[config.mk]
export PLATFORM = asap7
export DESIGN_NAME = a2d_spi_resp
export DESIGN_NICKNAME = d
export VERILOG_FILES = /design/src/rtl/a2d_spi_resp.sv
export SDC_FILE = /design/constraint.sdc
export NUM_CORES = 1
export LEC_CHECK = 0
export BUFFER_PORTS_ARGS = -buffer_cell BUFx3_ASAP7_75t_R
export CORE_MARGIN = 1.2
export CORE_UTILIZATION = 45
export CORNER = TC
export CTS_BUF_LIST = BUFx4_ASAP7_75t_R BUFx8_ASAP7_75t_R
export DETAILED_ROUTE_END_ITERATION = 6
export PLACE_DENSITY = 0.7
export SLEW_MARGIN = 0
export SYNTH_ARGS = -nofsm -noshare
export SYNTH_HDL_FRONTEND = slang
export SYNTH_SLANG_ARGS = --single-unit
[constraint.sdc]
# times in ps, capacitances in fF
create_clock -name clk -period 280 [get_ports clk]
set_input_delay 28 -clock clk [delete_from_list [all_inputs] [get_ports clk]]
set_output_delay 28 -clock clk [all_outputs]
set_load 1 [all_outputs]
[src/rtl/a2d_spi_resp.sv]
// SPI mode-0 responder standing in for an 8-channel 12-bit serial ADC.
// Latches the channel field of each frame and returns that channel's sample in the following frame.
module a2d_spi_resp #(
    parameter int FRAME_BITS = 16,
    parameter int DATA_BITS  = 12,
    parameter int CH_LSB     = 11
) (
    input  logic                 clk,
    input  logic                 rst_n,
    input  logic                 SS_n,
    input  logic                 SCLK,
    input  logic                 MOSI,
    output logic                 MISO,
    input  logic [DATA_BITS-1:0] ch_data,
    output logic [2:0]           chnnl,
    output logic                 frame_cmplt,
    output logic                 frame_err,
    output logic [15:0]          frame_cnt
);

    localparam int CNT_W = 5;

    typedef enum logic [1:0] {
        IDLE,
        SHIFT,
        DONE
    } state_t;

    state_t                  state;
    logic [2:0]              ss_sync;
    logic [2:0]              sclk_sync;
    logic [2:0]              mosi_sync;
    logic [FRAME_BITS-1:0]   tx_shift;
    logic [FRAME_BITS-1:0]   rx_shift;
    logic [CNT_W-1:0]        bit_cnt;
    logic                    start_pend;

    logic ss_fall, ss_rise, sclk_rise, sclk_fall;

    // [1:0] are the synchronizer stages, [2] is the edge-detect history
    always_ff @(posedge clk or negedge rst_n) begin
        if (!rst_n) begin
            ss_sync   <= '1;
            sclk_sync <= '0;
            mosi_sync <= '0;
        end else begin
            ss_sync   <= {ss_sync[1:0], SS_n};
            sclk_sync <= {sclk_sync[1:0], SCLK};
            mosi_sync <= {mosi_sync[1:0], MOSI};
        end
    end

    always_comb begin
        ss_fall   = ss_sync[2] & ~ss_sync[1];
        ss_rise   = ~ss_sync[2] & ss_sync[1];
        sclk_rise = ~sclk_sync[2] & sclk_sync[1];
        sclk_fall = sclk_sync[2] & ~sclk_sync[1];
    end

    always_ff @(posedge clk or negedge rst_n) begin
        if (!rst_n) begin
            state       <= IDLE;
            tx_shift    <= '0;
            rx_shift    <= '0;
            bit_cnt     <= '0;
            start_pend  <= 1'b0;
            MISO        <= 1'b0;
            chnnl       <= '0;
            frame_cmplt <= 1'b0;
            frame_err   <= 1'b0;
            frame_cnt   <= '0;
        end else begin
            frame_cmplt <= 1'b0;
            frame_err   <= 1'b0;
            case (state)
                IDLE: begin
                    MISO <= 1'b0;
                    if (ss_fall || start_pend) begin
                        tx_shift   <= {{(FRAME_BITS-DATA_BITS){1'b0}}, ch_data};
                        bit_cnt    <= '0;
                        start_pend <= 1'b0;
                        state      <= SHIFT;
                    end
                end
                SHIFT: begin
                    if (sclk_rise) begin
                        rx_shift <= {rx_shift[FRAME_BITS-2:0], mosi_sync[2]};
                        if (bit_cnt != '1)
                            bit_cnt <= bit_cnt + 1'b1;
                    end
                    // A fall before any rise is an idle-high glitch, not a data edge
                    if (sclk_fall && bit_cnt != '0) begin
                        tx_shift <= {tx_shift[FRAME_BITS-2:0], 1'b0};
                        MISO     <= tx_shift[FRAME_BITS-2];
                    end
                    if (ss_rise) begin
                        MISO  <= 1'b0;
                        state <= DONE;
                    end
                end
                DONE: begin
                    // A fall seen here would be lost as an edge pulse; hold it for IDLE
                    start_pend <= ss_fall;
                    state      <= IDLE;
                    if (bit_cnt == CNT_W'(FRAME_BITS)) begin
                        chnnl       <= rx_shift[CH_LSB+2:CH_LSB];
                        frame_cmplt <= 1'b1;
                        frame_cnt   <= frame_cnt + 1'b1;
                    end else begin
                        frame_err <= 1'b1;
                    end
                end
                default: state <= IDLE;
            endcase
        end
    end

endmodule

### After elaboration in Yosys (flattened, before gate mapping)

Index checks and enable logic that the tools add are counted.

| operators by class | value |
|---|---|
| add/subtract/negate cells | 2 |
| bitwise gates (word level) | 8 |
| reductions and logical operators | 13 |
| order comparisons | 0 |
| shift-type cells | 0 |
| multipliers | 0 |
| mux-type cells | 19 |
| eq/ne operators | 10 |
| div/mod/pow operators | 0 |

Operators by type and width:

| cell | count |
|---|---|
| 2-to-1 mux 15 bit | 2 |
| case mux 15 bit (2 select lines) | 1 |
| adder 16 x 1 -> 16 bit, second input constant | 1 |
| 2-to-1 mux 5 bit | 3 |
| != test 2 bit, second input constant | 5 |
| case mux 5 bit (2 select lines) | 1 |
| AND reduction 2 bit | 5 |
| 2-to-1 mux 1 bit | 7 |
| adder 5 x 1 -> 5 bit, second input constant | 1 |
| == test 5 bit, second input constant | 1 |
| != test 5 bit, second input constant | 1 |
| nonzero test 5 bit | 1 |
| bitwise AND 1 bit | 4 |
| 2-to-1 mux 2 bit | 2 |
| inverter 1 bit | 4 |
| case mux 1 bit (2 select lines) | 2 |
| case mux 2 bit (2 select lines) | 1 |
| AND reduction 4 bit | 1 |
| nonzero test 2 bit | 2 |
| != test 3 bit, second input constant | 1 |
| AND reduction 3 bit | 1 |
| == test 2 x 1 -> 1 bit, second input constant | 1 |
| == test 2 bit, second input constant | 1 |
| logical NOT 2 bit | 1 |
| other kinds (2) | 2 |

| word-level totals | value |
|---|---|
| ROM bits | 0 |
| memories | 0 |
| register bits | 68 |
| latch bits | 0 |
| bits in writable memories | 0 |
| logic and storage cells | 65 |
| output and inout port bits | 22 |

### Depth between registers and ports, before layout

Gate-level depths: netlist (run 1).

| logic depth | value |
|---|---|
| depth in word-level cells | 6 |
| gate-level depth with buffers | 6 |

### Worst setup path after synthesis (run 1)

OpenSTA, ideal clock, no wires.

| timing path | value |
|---|---|
| path type | reg2reg |
| start point | reg bit_cnt[0] |
| end point | reg tx_shift[2] |
| path slack | 12.0 ps |
| clock period less this slack | 268.0 ps |
| buffers on the path | 1 |
| required time | 271.6 ps |
| library setup time | 8.4 ps |
| arrival | 259.6 ps |
| stages on the path, launching flop included | 6 |
| cells stage by stage | DFFASRHQNx1 -> AND5x1 -> OR5x1 -> BUFx6f -> OA211x2 -> AO21x2 |

| between the ends | value |
|---|---|
| word-level cells in the longest chain between the ends | 4 |

Ends and longest elaborated chain:

| item | line | source |
|---|---|---|
| start: declaration | 35 | `logic [CNT_W-1:0] bit_cnt;` |
| start signal: assignment | 89 | `bit_cnt <= bit_cnt + 1'b1;` |
| nonzero test 5 bit | 92 | `if (sclk_fall && bit_cnt != '0) begin` |
| logical AND 1 bit | 92 |  |
| != test 2 bit (no source line) | -- |  |
| AND reduction 3 bit (no source line) | -- |  |
| end signal: assignment | 79 | `tx_shift <= {{(FRAME_BITS-DATA_BITS){1'b0}}, ch_data};` |
| end signal: assignment | 93 | `tx_shift <= {tx_shift[FRAME_BITS-2:0], 1'b0};` |
| end: declaration | 33 | `logic [FRAME_BITS-1:0] tx_shift;` |

Every way passes these cells.
A chain may end at the register's enable or synchronous reset.

### Worst setup path in the final report (run 1)

| timing path | value |
|---|---|
| start point | reg bit_cnt[0] |
| end point | reg tx_shift[8] |

Same word-level chain as after synthesis.

==> results of run 1 <==
==> worst reg2reg max path, stage by stage, from the launching register on <==
cell         delay, ps
DFFASRHQNx1         66
AND5x1              35
OR5x1               79
OAI21x1             25
BUFx3               27
AO21x2              22
==> layer usage <==
metal	up-vias	share of wire, %	global-route usage [%]
M5	2	3.6	2.969
M3	189	50	12.33
M4	32	8.6	1.784
M7	-	0	0
M2	1768	38	14.72
M1	1222	-	-
M6	0	0	0
==> sequential cells by signal, indices dropped and copies added (netlist names) <==
name and flops:
chnnl 3, state 2, mosi_sync 3, sclk_sync 3
bit_cnt 5, start_pend 1, MISO 1, frame_err 1
ss_sync 3, tx_shift 15, rx_shift 14, frame_cnt 16
frame_cmplt 1
==> kinds of logic (layout without fill, tap and decap cells) <==
family | count (synthesis) | after routing | share of synthesized area (%)
compound gates | 74 | 74 | 16.93
xor+xnor | 14 | 14 | 4.740
buf+inv | 68 | 139 | 7.633
flops | 68 | 68 | 54.42
other cells | 1 | 68 | 0.09234
simple gates | 81 | 81 | 16.19
==> layout by cell type, fill, tap and decap left out, drive strengths merged, types with 15 or more instances in the layout <==
| master | n |
|---|---|
| AOI21 | 19 |
| AND3 | 15 |
| BUF | 85 |
| AND4 | 15 |
| DFFASRHQN | 68 |
| AO21 | 28 |
| INV | 54 |
| TIEHI | 68 |
| AND2 | 21 |
==> per-stage QoR <==
step / cells / instance area (um^2) / setup WS (ps) / total power, mW / hold slack (ps)
after floorplan: 373 / 50.30 / 11.98 / 0.5637 / 1.332
after global placement: 487 / 56.13 / 3.935 / 0.6045 / 32.04
after detailed placement: 487 / 56.13 / 1.943 / 0.6088 / 32.21
after CTS: 518 / 58.92 / 12.57 / 0.7971 / 1.884
after global routing: 518 / 58.92 / 3.876 / 0.8249 / 0.8008
final: 518 / 58.92 / 10.38 / 0.7954 / 3.303
==> what timing repair did <==
action                                  4_1_cts  5_1_grt
hold buffers                                 14        0
endpoints found under the hold margin        41        0
setup buffers                                 2        0
endpoints found under the setup margin       10        0
==> report_power, final <==
part / switching (mW) / total [mW] / internal [mW]
clock network: 0.0939 / 0.184 / 0.0905
logic: 0.131 / 0.267 / 0.136
registers: 0.0372 / 0.344 / 0.306
total: 0.262 / 0.795 / 0.533
==> area by class of cell <==
class	count	area share, %
inverters	52	3.860
clock inverters	2	0.2227
clock buffers	13	2.376
repair buffers	72	10.64
flip-flops and latches	68	43.75
multi-input cells	169	30.44
tie cells	68	5.048
well taps	74	3.662
==> path summary, 6_finish.rpt <==
path	start	end	slack, ps	depth (start not counted)
max in group asynchronous	rst_n	frame_err$_DFF_PN0_	196	4
worst min-delay path	ch_data[1]	tx_shift[1]$_DFFE_PN0P_	3	3
worst min register to register	sclk_sync[0]$_DFF_PN0_	sclk_sync[1]$_DFF_PN0_	43	1
min in group asynchronous	rst_n	frame_cnt[9]$_DFFE_PN0P_	3	3
worst max-delay path	bit_cnt[0]$_DFFE_PN0P_	tx_shift[8]$_DFFE_PN0P_	10	5
worst max register to register	bit_cnt[0]$_DFFE_PN0P_	tx_shift[8]$_DFFE_PN0P_	10	5
==> results.yml, run 1 <==
clock_network:
  clkTransAtPathRegs_ps: 20
  cts-root-buf: "BUFx4"
  cts_sinks: 68
  cts_made_buffers: 9
  htreeDepth: 3
  cts_resized: 0
  clock_path_buffers: 2
  clkLatencyLatePin_ps: 62
  cts_tree: "done"
power:
  power_leakage_nw: 44.13
  p_per_area_nw_per_um2: 13500
  peakVddDrop_mv: 4.606
detailed_routing:
  drcViolationCount: 0
  drt.antenna.violating_nets: 0
  routed_wirelength_um: 803
  vias_per_cell: 6.203
  wl_per_cell_um: 1.550
  dr.first_iter.drc_count: 70
  wl_m3_um: 399
  num_vias: 3213
  dr.pass1.iters: 4
  m2Wirelength_um: 304
  wl_m4_um: 69
critical_path:
  crit_path_end_kind: "flop"
  crit_type: "flop to flop"
  path_buf_inv: 1
  critical-path-max-stage-delay_ps: 79
  cp_max_fo: 13
  critPathRequiredTime_ps: 324
  worstPathArrival_ps: 314
  crit_chain: "AND5x1 > OR5x1 > OAI21x1 > BUFx3 > AO21x2"
  crit_slowest_cell: "OR5x1"
  start_kind: "flop"
  path_delay_family: "simple AND/OR/NAND/NOR gates"
placement:
  port_buffers: 38
  hpwl_um: 569.5
  gp_congestion: 0.5261
grt:
  first_global_vias: 3054
  grt_max_degree: 29
  grt_first_pass_wirelength_um: 1377
  grt_overflow_total: 0
  grtUsageTotal_pct: 6.449
run:
  max-cap-violations: 0
yosys:
  synth_cell_types: 24
  ys_ff_latch: 68
  synth-async-reset-ratio_pct: 100.0
  ys.flop_type: "DFFASRHQNx1"
  syn_area_per_cell_um2: 0.1548
  yosys-top-cells-count: "DFFASRHQNx1 (68), INVx1 (52), AND2x2 (21)"
  yosys_warnings: 1
  ys_seq_area_share_pct: 54.42
  yosysTopAreaCell: "DFFASRHQNx1"
  synth_top_area_share_pct: 54.42
  synth_cells: 306
  yosysMostFrequentCell: "DFFASRHQNx1"
  ys_top_cells_by_area: "DFFASRHQNx1 (54%), INVx1 (4.8%), XNOR2x2 (4.7%)"
  netlist_area_um2: 47.37
sta:
  tns_ps: 0
  max_freq_mhz: 3709
  fin_crit_sh_pct: 96.29
  clock-skew-final_ps: 4.285
  report.final.slew_viol_count: 0
  finalHoldViolCount: 0
  final.min_clock_period_ps: 269.6
  worst_pin_slew_ps: 99.68
  setup_viol: 0
  slew_headroom_pct: 68.85
  rsz0062_at_grt: "no"
cells_and_area:
  drive_gt1_share_pct: 34.01
  seq_area_um2: 25.78
  diodes: 0
  area_growth_syn_to_layout_pct: 24.38
  nFillCells: 525
  multi_input_area_um2: 17.93
  finalNetCount: 457
  final_core_util_pct: 57.79
floorplan:
  die_w_um: 12.66
  dieArea_um2: 160.3
  ios: 39
  core_um2: 102.0
  rows: 37
  start_util_pct: 46.46
  die_h_um: 12.66
status:
  outcome: "completed"
worst_hold_path:
  hold_class: "input pin to flop"
(Power assumes the default switching activity.)
==> run 2: changes to the inputs <==
ABC_AREA = 1   (was default)
PLACE_DENSITY = 0.69   (was 0.7)
==> run 2 against run 1 <==
The run now ends with hold timing unresolved; sequential share of layout area shrank 2.7 points; global-route usage shrank 0.57 points; register-to-register slack is essentially flat; critical path depth grew 3; critical endpoint is now tx_shift[9]$_DFFE_PN0P_.
==> results.yml, run 2 <==
yosys:
  synth_top_area_share_pct: 49.57
  synth-async-reset-ratio_pct: 100.0
  yosysTopAreaCell: "DFFASRHQNx1"
  synth_cell_types: 30
  ys_seq_area_share_pct: 49.57
  ys_ff_latch: 68
  netlist_area_um2: 52.01
  syn_area_per_cell_um2: 0.1521
  synth_cells: 342
  yosys-top-cells-count: "DFFASRHQNx1 (68), NOR2x1 (53), INVx1 (47)"
  yosys_warnings: 1
  ys_top_cells_by_area: "DFFASRHQNx1 (50%), NOR2x1 (8.9%), NAND2x1 (5.9%)"
  yosysMostFrequentCell: "DFFASRHQNx1"
  ys.flop_type: "DFFASRHQNx1"
cells_and_area:
  diodes: 0
  fin_area_um2: 62.80
  top_register: "frame_cnt"
  layout_common_cells: "DFFASRHQNx1 (68), TIEHIx1 (68), NOR2x1 (53), BUFx3 (48), INVx1 (47)"
  reg_top3: "frame_cnt x16, tx_shift x15, rx_shift x14"
  area_growth_syn_to_layout_pct: 20.75
  nFillCells: 596
  finalNetCount: 491
  final_core_util_pct: 55.78
  largest_reg_flops: 16
  drive_gt1_share_pct: 26.30
  layout.cells.non_filler: 557
critical_path:
  crit_type: "flop to flop"
  reg2regPathDepth: 8
  r2r_slack_ps: 11
  crit_path_end_kind: "flop"
  r2r-start: "bit_cnt[1]$_DFFE_PN0P_"
  crit_end: "tx_shift[9]$_DFFE_PN0P_"
  r2r_end: "tx_shift[9]$_DFFE_PN0P_"
  cp_max_fo: 29
  worstPathArrival_ps: 311
  critPathRequiredTime_ps: 322
  start_kind: "flop"
  crit_start: "bit_cnt[1]$_DFFE_PN0P_"
floorplan:
  die_w_um: 13.15
  ios: 39
  core_um2: 112.6
  start_util_pct: 46.19
  rows: 39
  dieArea_um2: 172.9
  die_h_um: 13.15
detailed_routing:
  routed_wirelength_um: 796
  num_vias: 3187
  vias_per_cell: 5.722
  dr.pass1.iters: 3
  dr.first_iter.drc_count: 129
  wl_per_cell_um: 1.429
  drcViolationCount: 0
  drt.antenna.violating_nets: 0
clock_network:
  clkLatencyLatePin_ps: 62
  clkTransAtPathRegs_ps: 23
  cts_resized: 0
  cts-root-buf: "BUFx4"
  htreeDepth: 3
  cts_tree: "done"
  clock_path_buffers: 2
  cts_made_buffers: 9
  cts_sinks: 68
power:
  power_leakage_nw: 43.75
  p_per_area_nw_per_um2: 13360
  peakVddDrop_mv: 6.766
placement:
  dp.cells: 527
  pre_cts_slack_ps: -2.239
  post_dp_cell_area_um2: 60.10
  port_buffers: 38
  gp_congestion: 0.5506
  hpwl_um: 559.9
sta:
  worst_pin_slew_ps: 156.3
  fin_crit_sh_pct: 96.04
  max_freq_mhz: 3719
  setup_viol: 0
  finalHoldViolCount: 7
  fin_hold_ws_ps: -0.5779
  final.min_clock_period_ps: 268.9
  slew_headroom_pct: 51.15
  rsz0062_at_grt: "no"
  fin_ws_ps: 11.09
  clock-skew-final_ps: 4.235
  report.final.slew_viol_count: 0
grt:
  first_global_vias: 3113
  grt_max_degree: 48
  grt_first_pass_wirelength_um: 1377
  grtUsageTotal_pct: 5.877
  grt_overflow_total: 0
status:
  violations: "hold timing"
  outcome: "complete, but fails checks"
worst_hold_path:
  hold_class: "input pin to asynchronous set/reset pin"
run:
  max-cap-violations: 0
## run 2: cell types whose count changed after synthesis, moves of 10 or more
cell / delta
AO21x2: -10
NAND2x1: +30
OAI21x1: +15
AOI21x1: -12
AO21x1: +12
XOR2x2: +10
AND2x2: -12
NOR2x1: +45
OA211x2: -14
BUFx2: -12
AND4x1: -15
XNOR2x2: -14
## run 2: layout make-up
class | instances | area, um^2 | share of cell area (%)
Sequential cell | 68 | 25.78 | 41.05
Clock inverter | 4 | 0.2916 | 0.4644
Tap cell | 78 | 2.274 | 3.622
Tie cell | 68 | 2.974 | 4.736
Inverter | 57 | 2.726 | 4.342
Timing Repair Buffer | 64 | 5.657 | 9.009
Multi-Input combinational cell | 206 | 21.80 | 34.71
Clock buffer | 12 | 1.298 | 2.066
## run 2: timing repair
action / CTS / global route
endpoints found under the setup margin: 2 / 0
setup buffers: 2 / 0
hold buffers: 12 / 0
hold endpoints to repair: 47 / 0
## run 2: critical path, stage by stage, from the launching register on
cell and delay [ps]:
DFFASRHQNx1 72, NAND2x2 24, NOR2x2 21, AOI21x1 27, NAND2x2 15, NAND2x2 12
BUFx6f 33, NAND2x1 20, OAI21x1 11
## run 2: through the flow
step / setup TNS, ps / power, mW
after floorplan: 0 / 0.6129
after CTS: 0 / 0.8447
after global placement: 0 / 0.6489
after detailed placement: -2.239 / 0.6527
after global routing: 0 / 0.8724
final: 0 / 0.8388
## run 2: kinds of logic (layout without fill, tap and decap cells)
kind of cell    Yosys count  after routing  synth area share (%)
xor+xnor                 12             12                 3.757
flops                    68             68                 49.57
other cells               1             68               0.08410
buf+inv                  67            137                 8.438
simple gates            128            128                 24.75
compound gates           66             66                 13.40
## run 2: metal layers
layer | GRT usage [%] | wire (um) | share of wire, %
M7 | 0 | 0 | 0
M4 | 1.959 | 56 | 7.0
M5 | 2.432 | 32 | 4.0
M6 | 0 | 0 | 0
M2 | 13.72 | 329 | 41
M3 | 10.83 | 378 | 47
## run 2: power by group
part	total, mW	switching (mW)	internal [mW]
sequential	0.349	0.0516	0.298
combinational	0.299	0.173	0.125
clock	0.191	0.103	0.0874
## run 2: worst min path at each step
| stage | end | startpoint | slack, ps |
|---|---|---|---|
| 6_report | frame_cnt[1]$_DFFE_PN0P_ | rst_n | -0.6 |
| 4_1_cts | tx_shift[6]$_DFFE_PN0P_ | ch_data[6] | 2 |
| 3_5_place_dp | sclk_sync[0]$_DFF_PN0_ | SCLK | 32 |
| 3_3_place_gp | sclk_sync[0]$_DFF_PN0_ | SCLK | 32 |
| 5_1_grt | tx_shift[4]$_DFFE_PN0P_ | ch_data[4] | 0.6 |
| 2_1_floorplan | ss_sync[0]$_DFF_PN1_ | rst_n | 1 |
==> run 3: changes to the inputs <==
BUFFER_PORTS_ARGS = -buffer_cell BUFx2_ASAP7_75t_R   (was -buffer_cell BUFx3_ASAP7_75t_R)
==> run 3 against run 2 <==
The run now ends clean; combinational power barely moved; power barely moved; die area stayed put; cell count increased by 0.72%; clock skew down 0.25 ps; non-clock buffer count is 5 higher; routed wire length decreased by 0.88%; via count down 1.5%; flip-flop and latch count stayed put; critical path type unchanged; critical endpoint unchanged; cell area decreased by 0.28%; setup slack gained 2.9 ps.
==> results.yml, run 3 (synthesis results as in run 2) <==
status:
  outcome: "completed"
detailed_routing:
  drcViolationCount: 0
  dr.pass1.iters: 3
  routed_wirelength_um: 789
  num_vias: 3140
  wl_m3_um: 384
  m2Wirelength_um: 321
  drt.antenna.violating_nets: 0
  dr.first_iter.drc_count: 108
  wl_per_cell_um: 1.406
  wl_m4_um: 48
  vias_per_cell: 5.597
sta:
  finalHoldViolCount: 0
  max_freq_mhz: 3759
  report.final.slew_viol_count: 0
  fin_hold_ws_ps: 3.650
  final.min_clock_period_ps: 266.0
  tns_ps: 0
  slew_headroom_pct: 55.49
  rsz0062_at_grt: "no"
  setup_viol: 0
  fin_crit_sh_pct: 95.00
  clock-skew-final_ps: 3.983
  worst_pin_slew_ps: 142.4
floorplan:
  core_um2: 112.6
  die_w_um: 13.15
  dieArea_um2: 172.9
  die_h_um: 13.15
  ios: 39
  start_util_pct: 46.19
  rows: 39
power:
  p_per_area_nw_per_um2: 13400
  clock_power_share_pct: 22.6
  power_leakage_nw: 42.50
  p_sw_uw: 320.0
  p_int_uw: 518.8
  peakVddDrop_mv: 5.655
  switching_share_pct: 38.15
  total_power_uw: 838.8
  pwr-share-comb_pct: 35.9
  seqPwrFrac_pct: 41.5
critical_path:
  critPathRequiredTime_ps: 322
  crit_path_frequent_cell: "NAND2x2"
  crit_slowest_cell: "DFFASRHQNx1"
  reg2regPathDepth: 8
  crit_end: "tx_shift[9]$_DFFE_PN0P_"
  worstPathArrival_ps: 308
  r2r_slack_ps: 14
  crit_path_end_kind: "flop"
  r2r-start: "bit_cnt[1]$_DFFE_PN0P_"
  crit_chain: "NAND2x2 > NOR2x2 > AOI21x1 > NAND2x2 > NAND2x2 > BUFx6f > NAND2x1 > OAI21x1"
  start_kind: "flop"
  crit_type: "flop to flop"
  critical-path-max-stage-delay_ps: 72
  crit_start: "bit_cnt[1]$_DFFE_PN0P_"
  r2r_end: "tx_shift[9]$_DFFE_PN0P_"
  cp_max_fo: 29
cells_and_area:
  area_growth_syn_to_layout_pct: 20.41
  finalNetCount: 496
  reg_top3: "frame_cnt x16, tx_shift x15, rx_shift x14"
  layout.cells.non_filler: 561
  drive_gt1_share_pct: 26.92
  largest_reg_flops: 16
  diodes: 0
  nFillCells: 598
  layout_common_cells: "DFFASRHQNx1 (68), TIEHIx1 (68), NOR2x1 (53), BUFx2 (50), INVx1 (47)"
  top_register: "frame_cnt"
placement:
  port_buffers: 38
  dp.cells: 529
  hpwl_um: 572.2
  gp_congestion: 0.5513
grt:
  grt_overflow_total: 0
  grtUsageTotal_pct: 5.714
  grt_first_pass_wirelength_um: 1328
  grt_max_degree: 30
  first_global_vias: 2986
run:
  max-cap-violations: 0
clock_network:
  cts_resized: 0
  clkLatencyLatePin_ps: 62
  cts_sinks: 68
  htreeDepth: 3
  clock_path_buffers: 2
  cts_made_buffers: 9
  cts-root-buf: "BUFx4"
  cts_tree: "done"
  clkTransAtPathRegs_ps: 22
worst_hold_path:
  hold_class: "input pin to asynchronous set/reset pin"
==> run 3: how the worst min path moves through the flow <==
stage	startpoint	endpoint	slack, ps	depth (start not counted)
final	rst_n	frame_cmplt$_DFF_PN0_	4	2
after global placement	SCLK	sclk_sync[0]$_DFF_PN0_	34	1
after global routing	ch_data[6]	tx_shift[6]$_DFFE_PN0P_	3	4
after CTS	rst_n	frame_cmplt$_DFF_PN0_	5	2
after detailed placement	SCLK	sclk_sync[0]$_DFF_PN0_	34	1
after floorplan	rst_n	ss_sync[0]$_DFF_PN1_	1	0
==> run 3: final cells by class <==
type                       instances  area [um^2]  share of cell area, %
sequential                        68        25.78                  41.16
multi-input combinational        206        21.80                  34.81
timing repair buffer              69        5.482                  8.754
tie                               68        2.974                  4.750
inverter                          57        2.726                  4.354
tap                               78        2.274                  3.632
clock buffer                      13        1.473                  2.352
clock inverter                     2       0.1166                 0.1863
==> run 3: per-layer routing <==
layer | track usage (%) | up-vias
M1 | - | 1249
M2 | 12.81 | 1743
M3 | 10.71 | 112
M4 | 1.756 | 34
M5 | 2.849 | 2
M6 | 0 | 0
M7 | 0 | -
==> run 3: worst max-delay path, delay by kind of cell (launching register included) <==
family | cells | cell delay, ps
AO/OA/AOI/OAI | 2 | 39
buffers and inverters | 1 | 36
flip-flops | 1 | 72
AND/OR/NAND/NOR | 5 | 92
==> run 3: timing repair <==
| item | CTS | global route |
|---|---|---|
| setup buffers | 0 | 5 |
| hold buffers | 12 | 0 |
| pin swaps | 1 | 1 |
| endpoints found under the setup margin | 1 | 6 |
| endpoints found under the hold margin | 28 | 0 |
==> run 3: through the flow <==
stage          area (um^2)  utilization [%]  setup slack [ps]
2_1_floorplan        54.94                -             15.76
3_3_place_gp         59.72            53.04             5.094
3_5_place_dp         59.72            53.04             1.300
4_1_cts              62.18            55.23             1.249
5_1_grt              62.62            55.62             4.134
6_report             62.62            55.62             14.00
==> run 3: power by group through the flow <==
stage | sequential (mW) | clock [mW] | combinational (mW)
floorplan | 0.362 | 0 | 0.251
global placement | 0.354 | 0 | 0.294
detailed placement | 0.355 | 0 | 0.297
CTS | 0.349 | 0.193 | 0.301
global route | 0.352 | 0.203 | 0.317
finish | 0.348 | 0.189 | 0.301
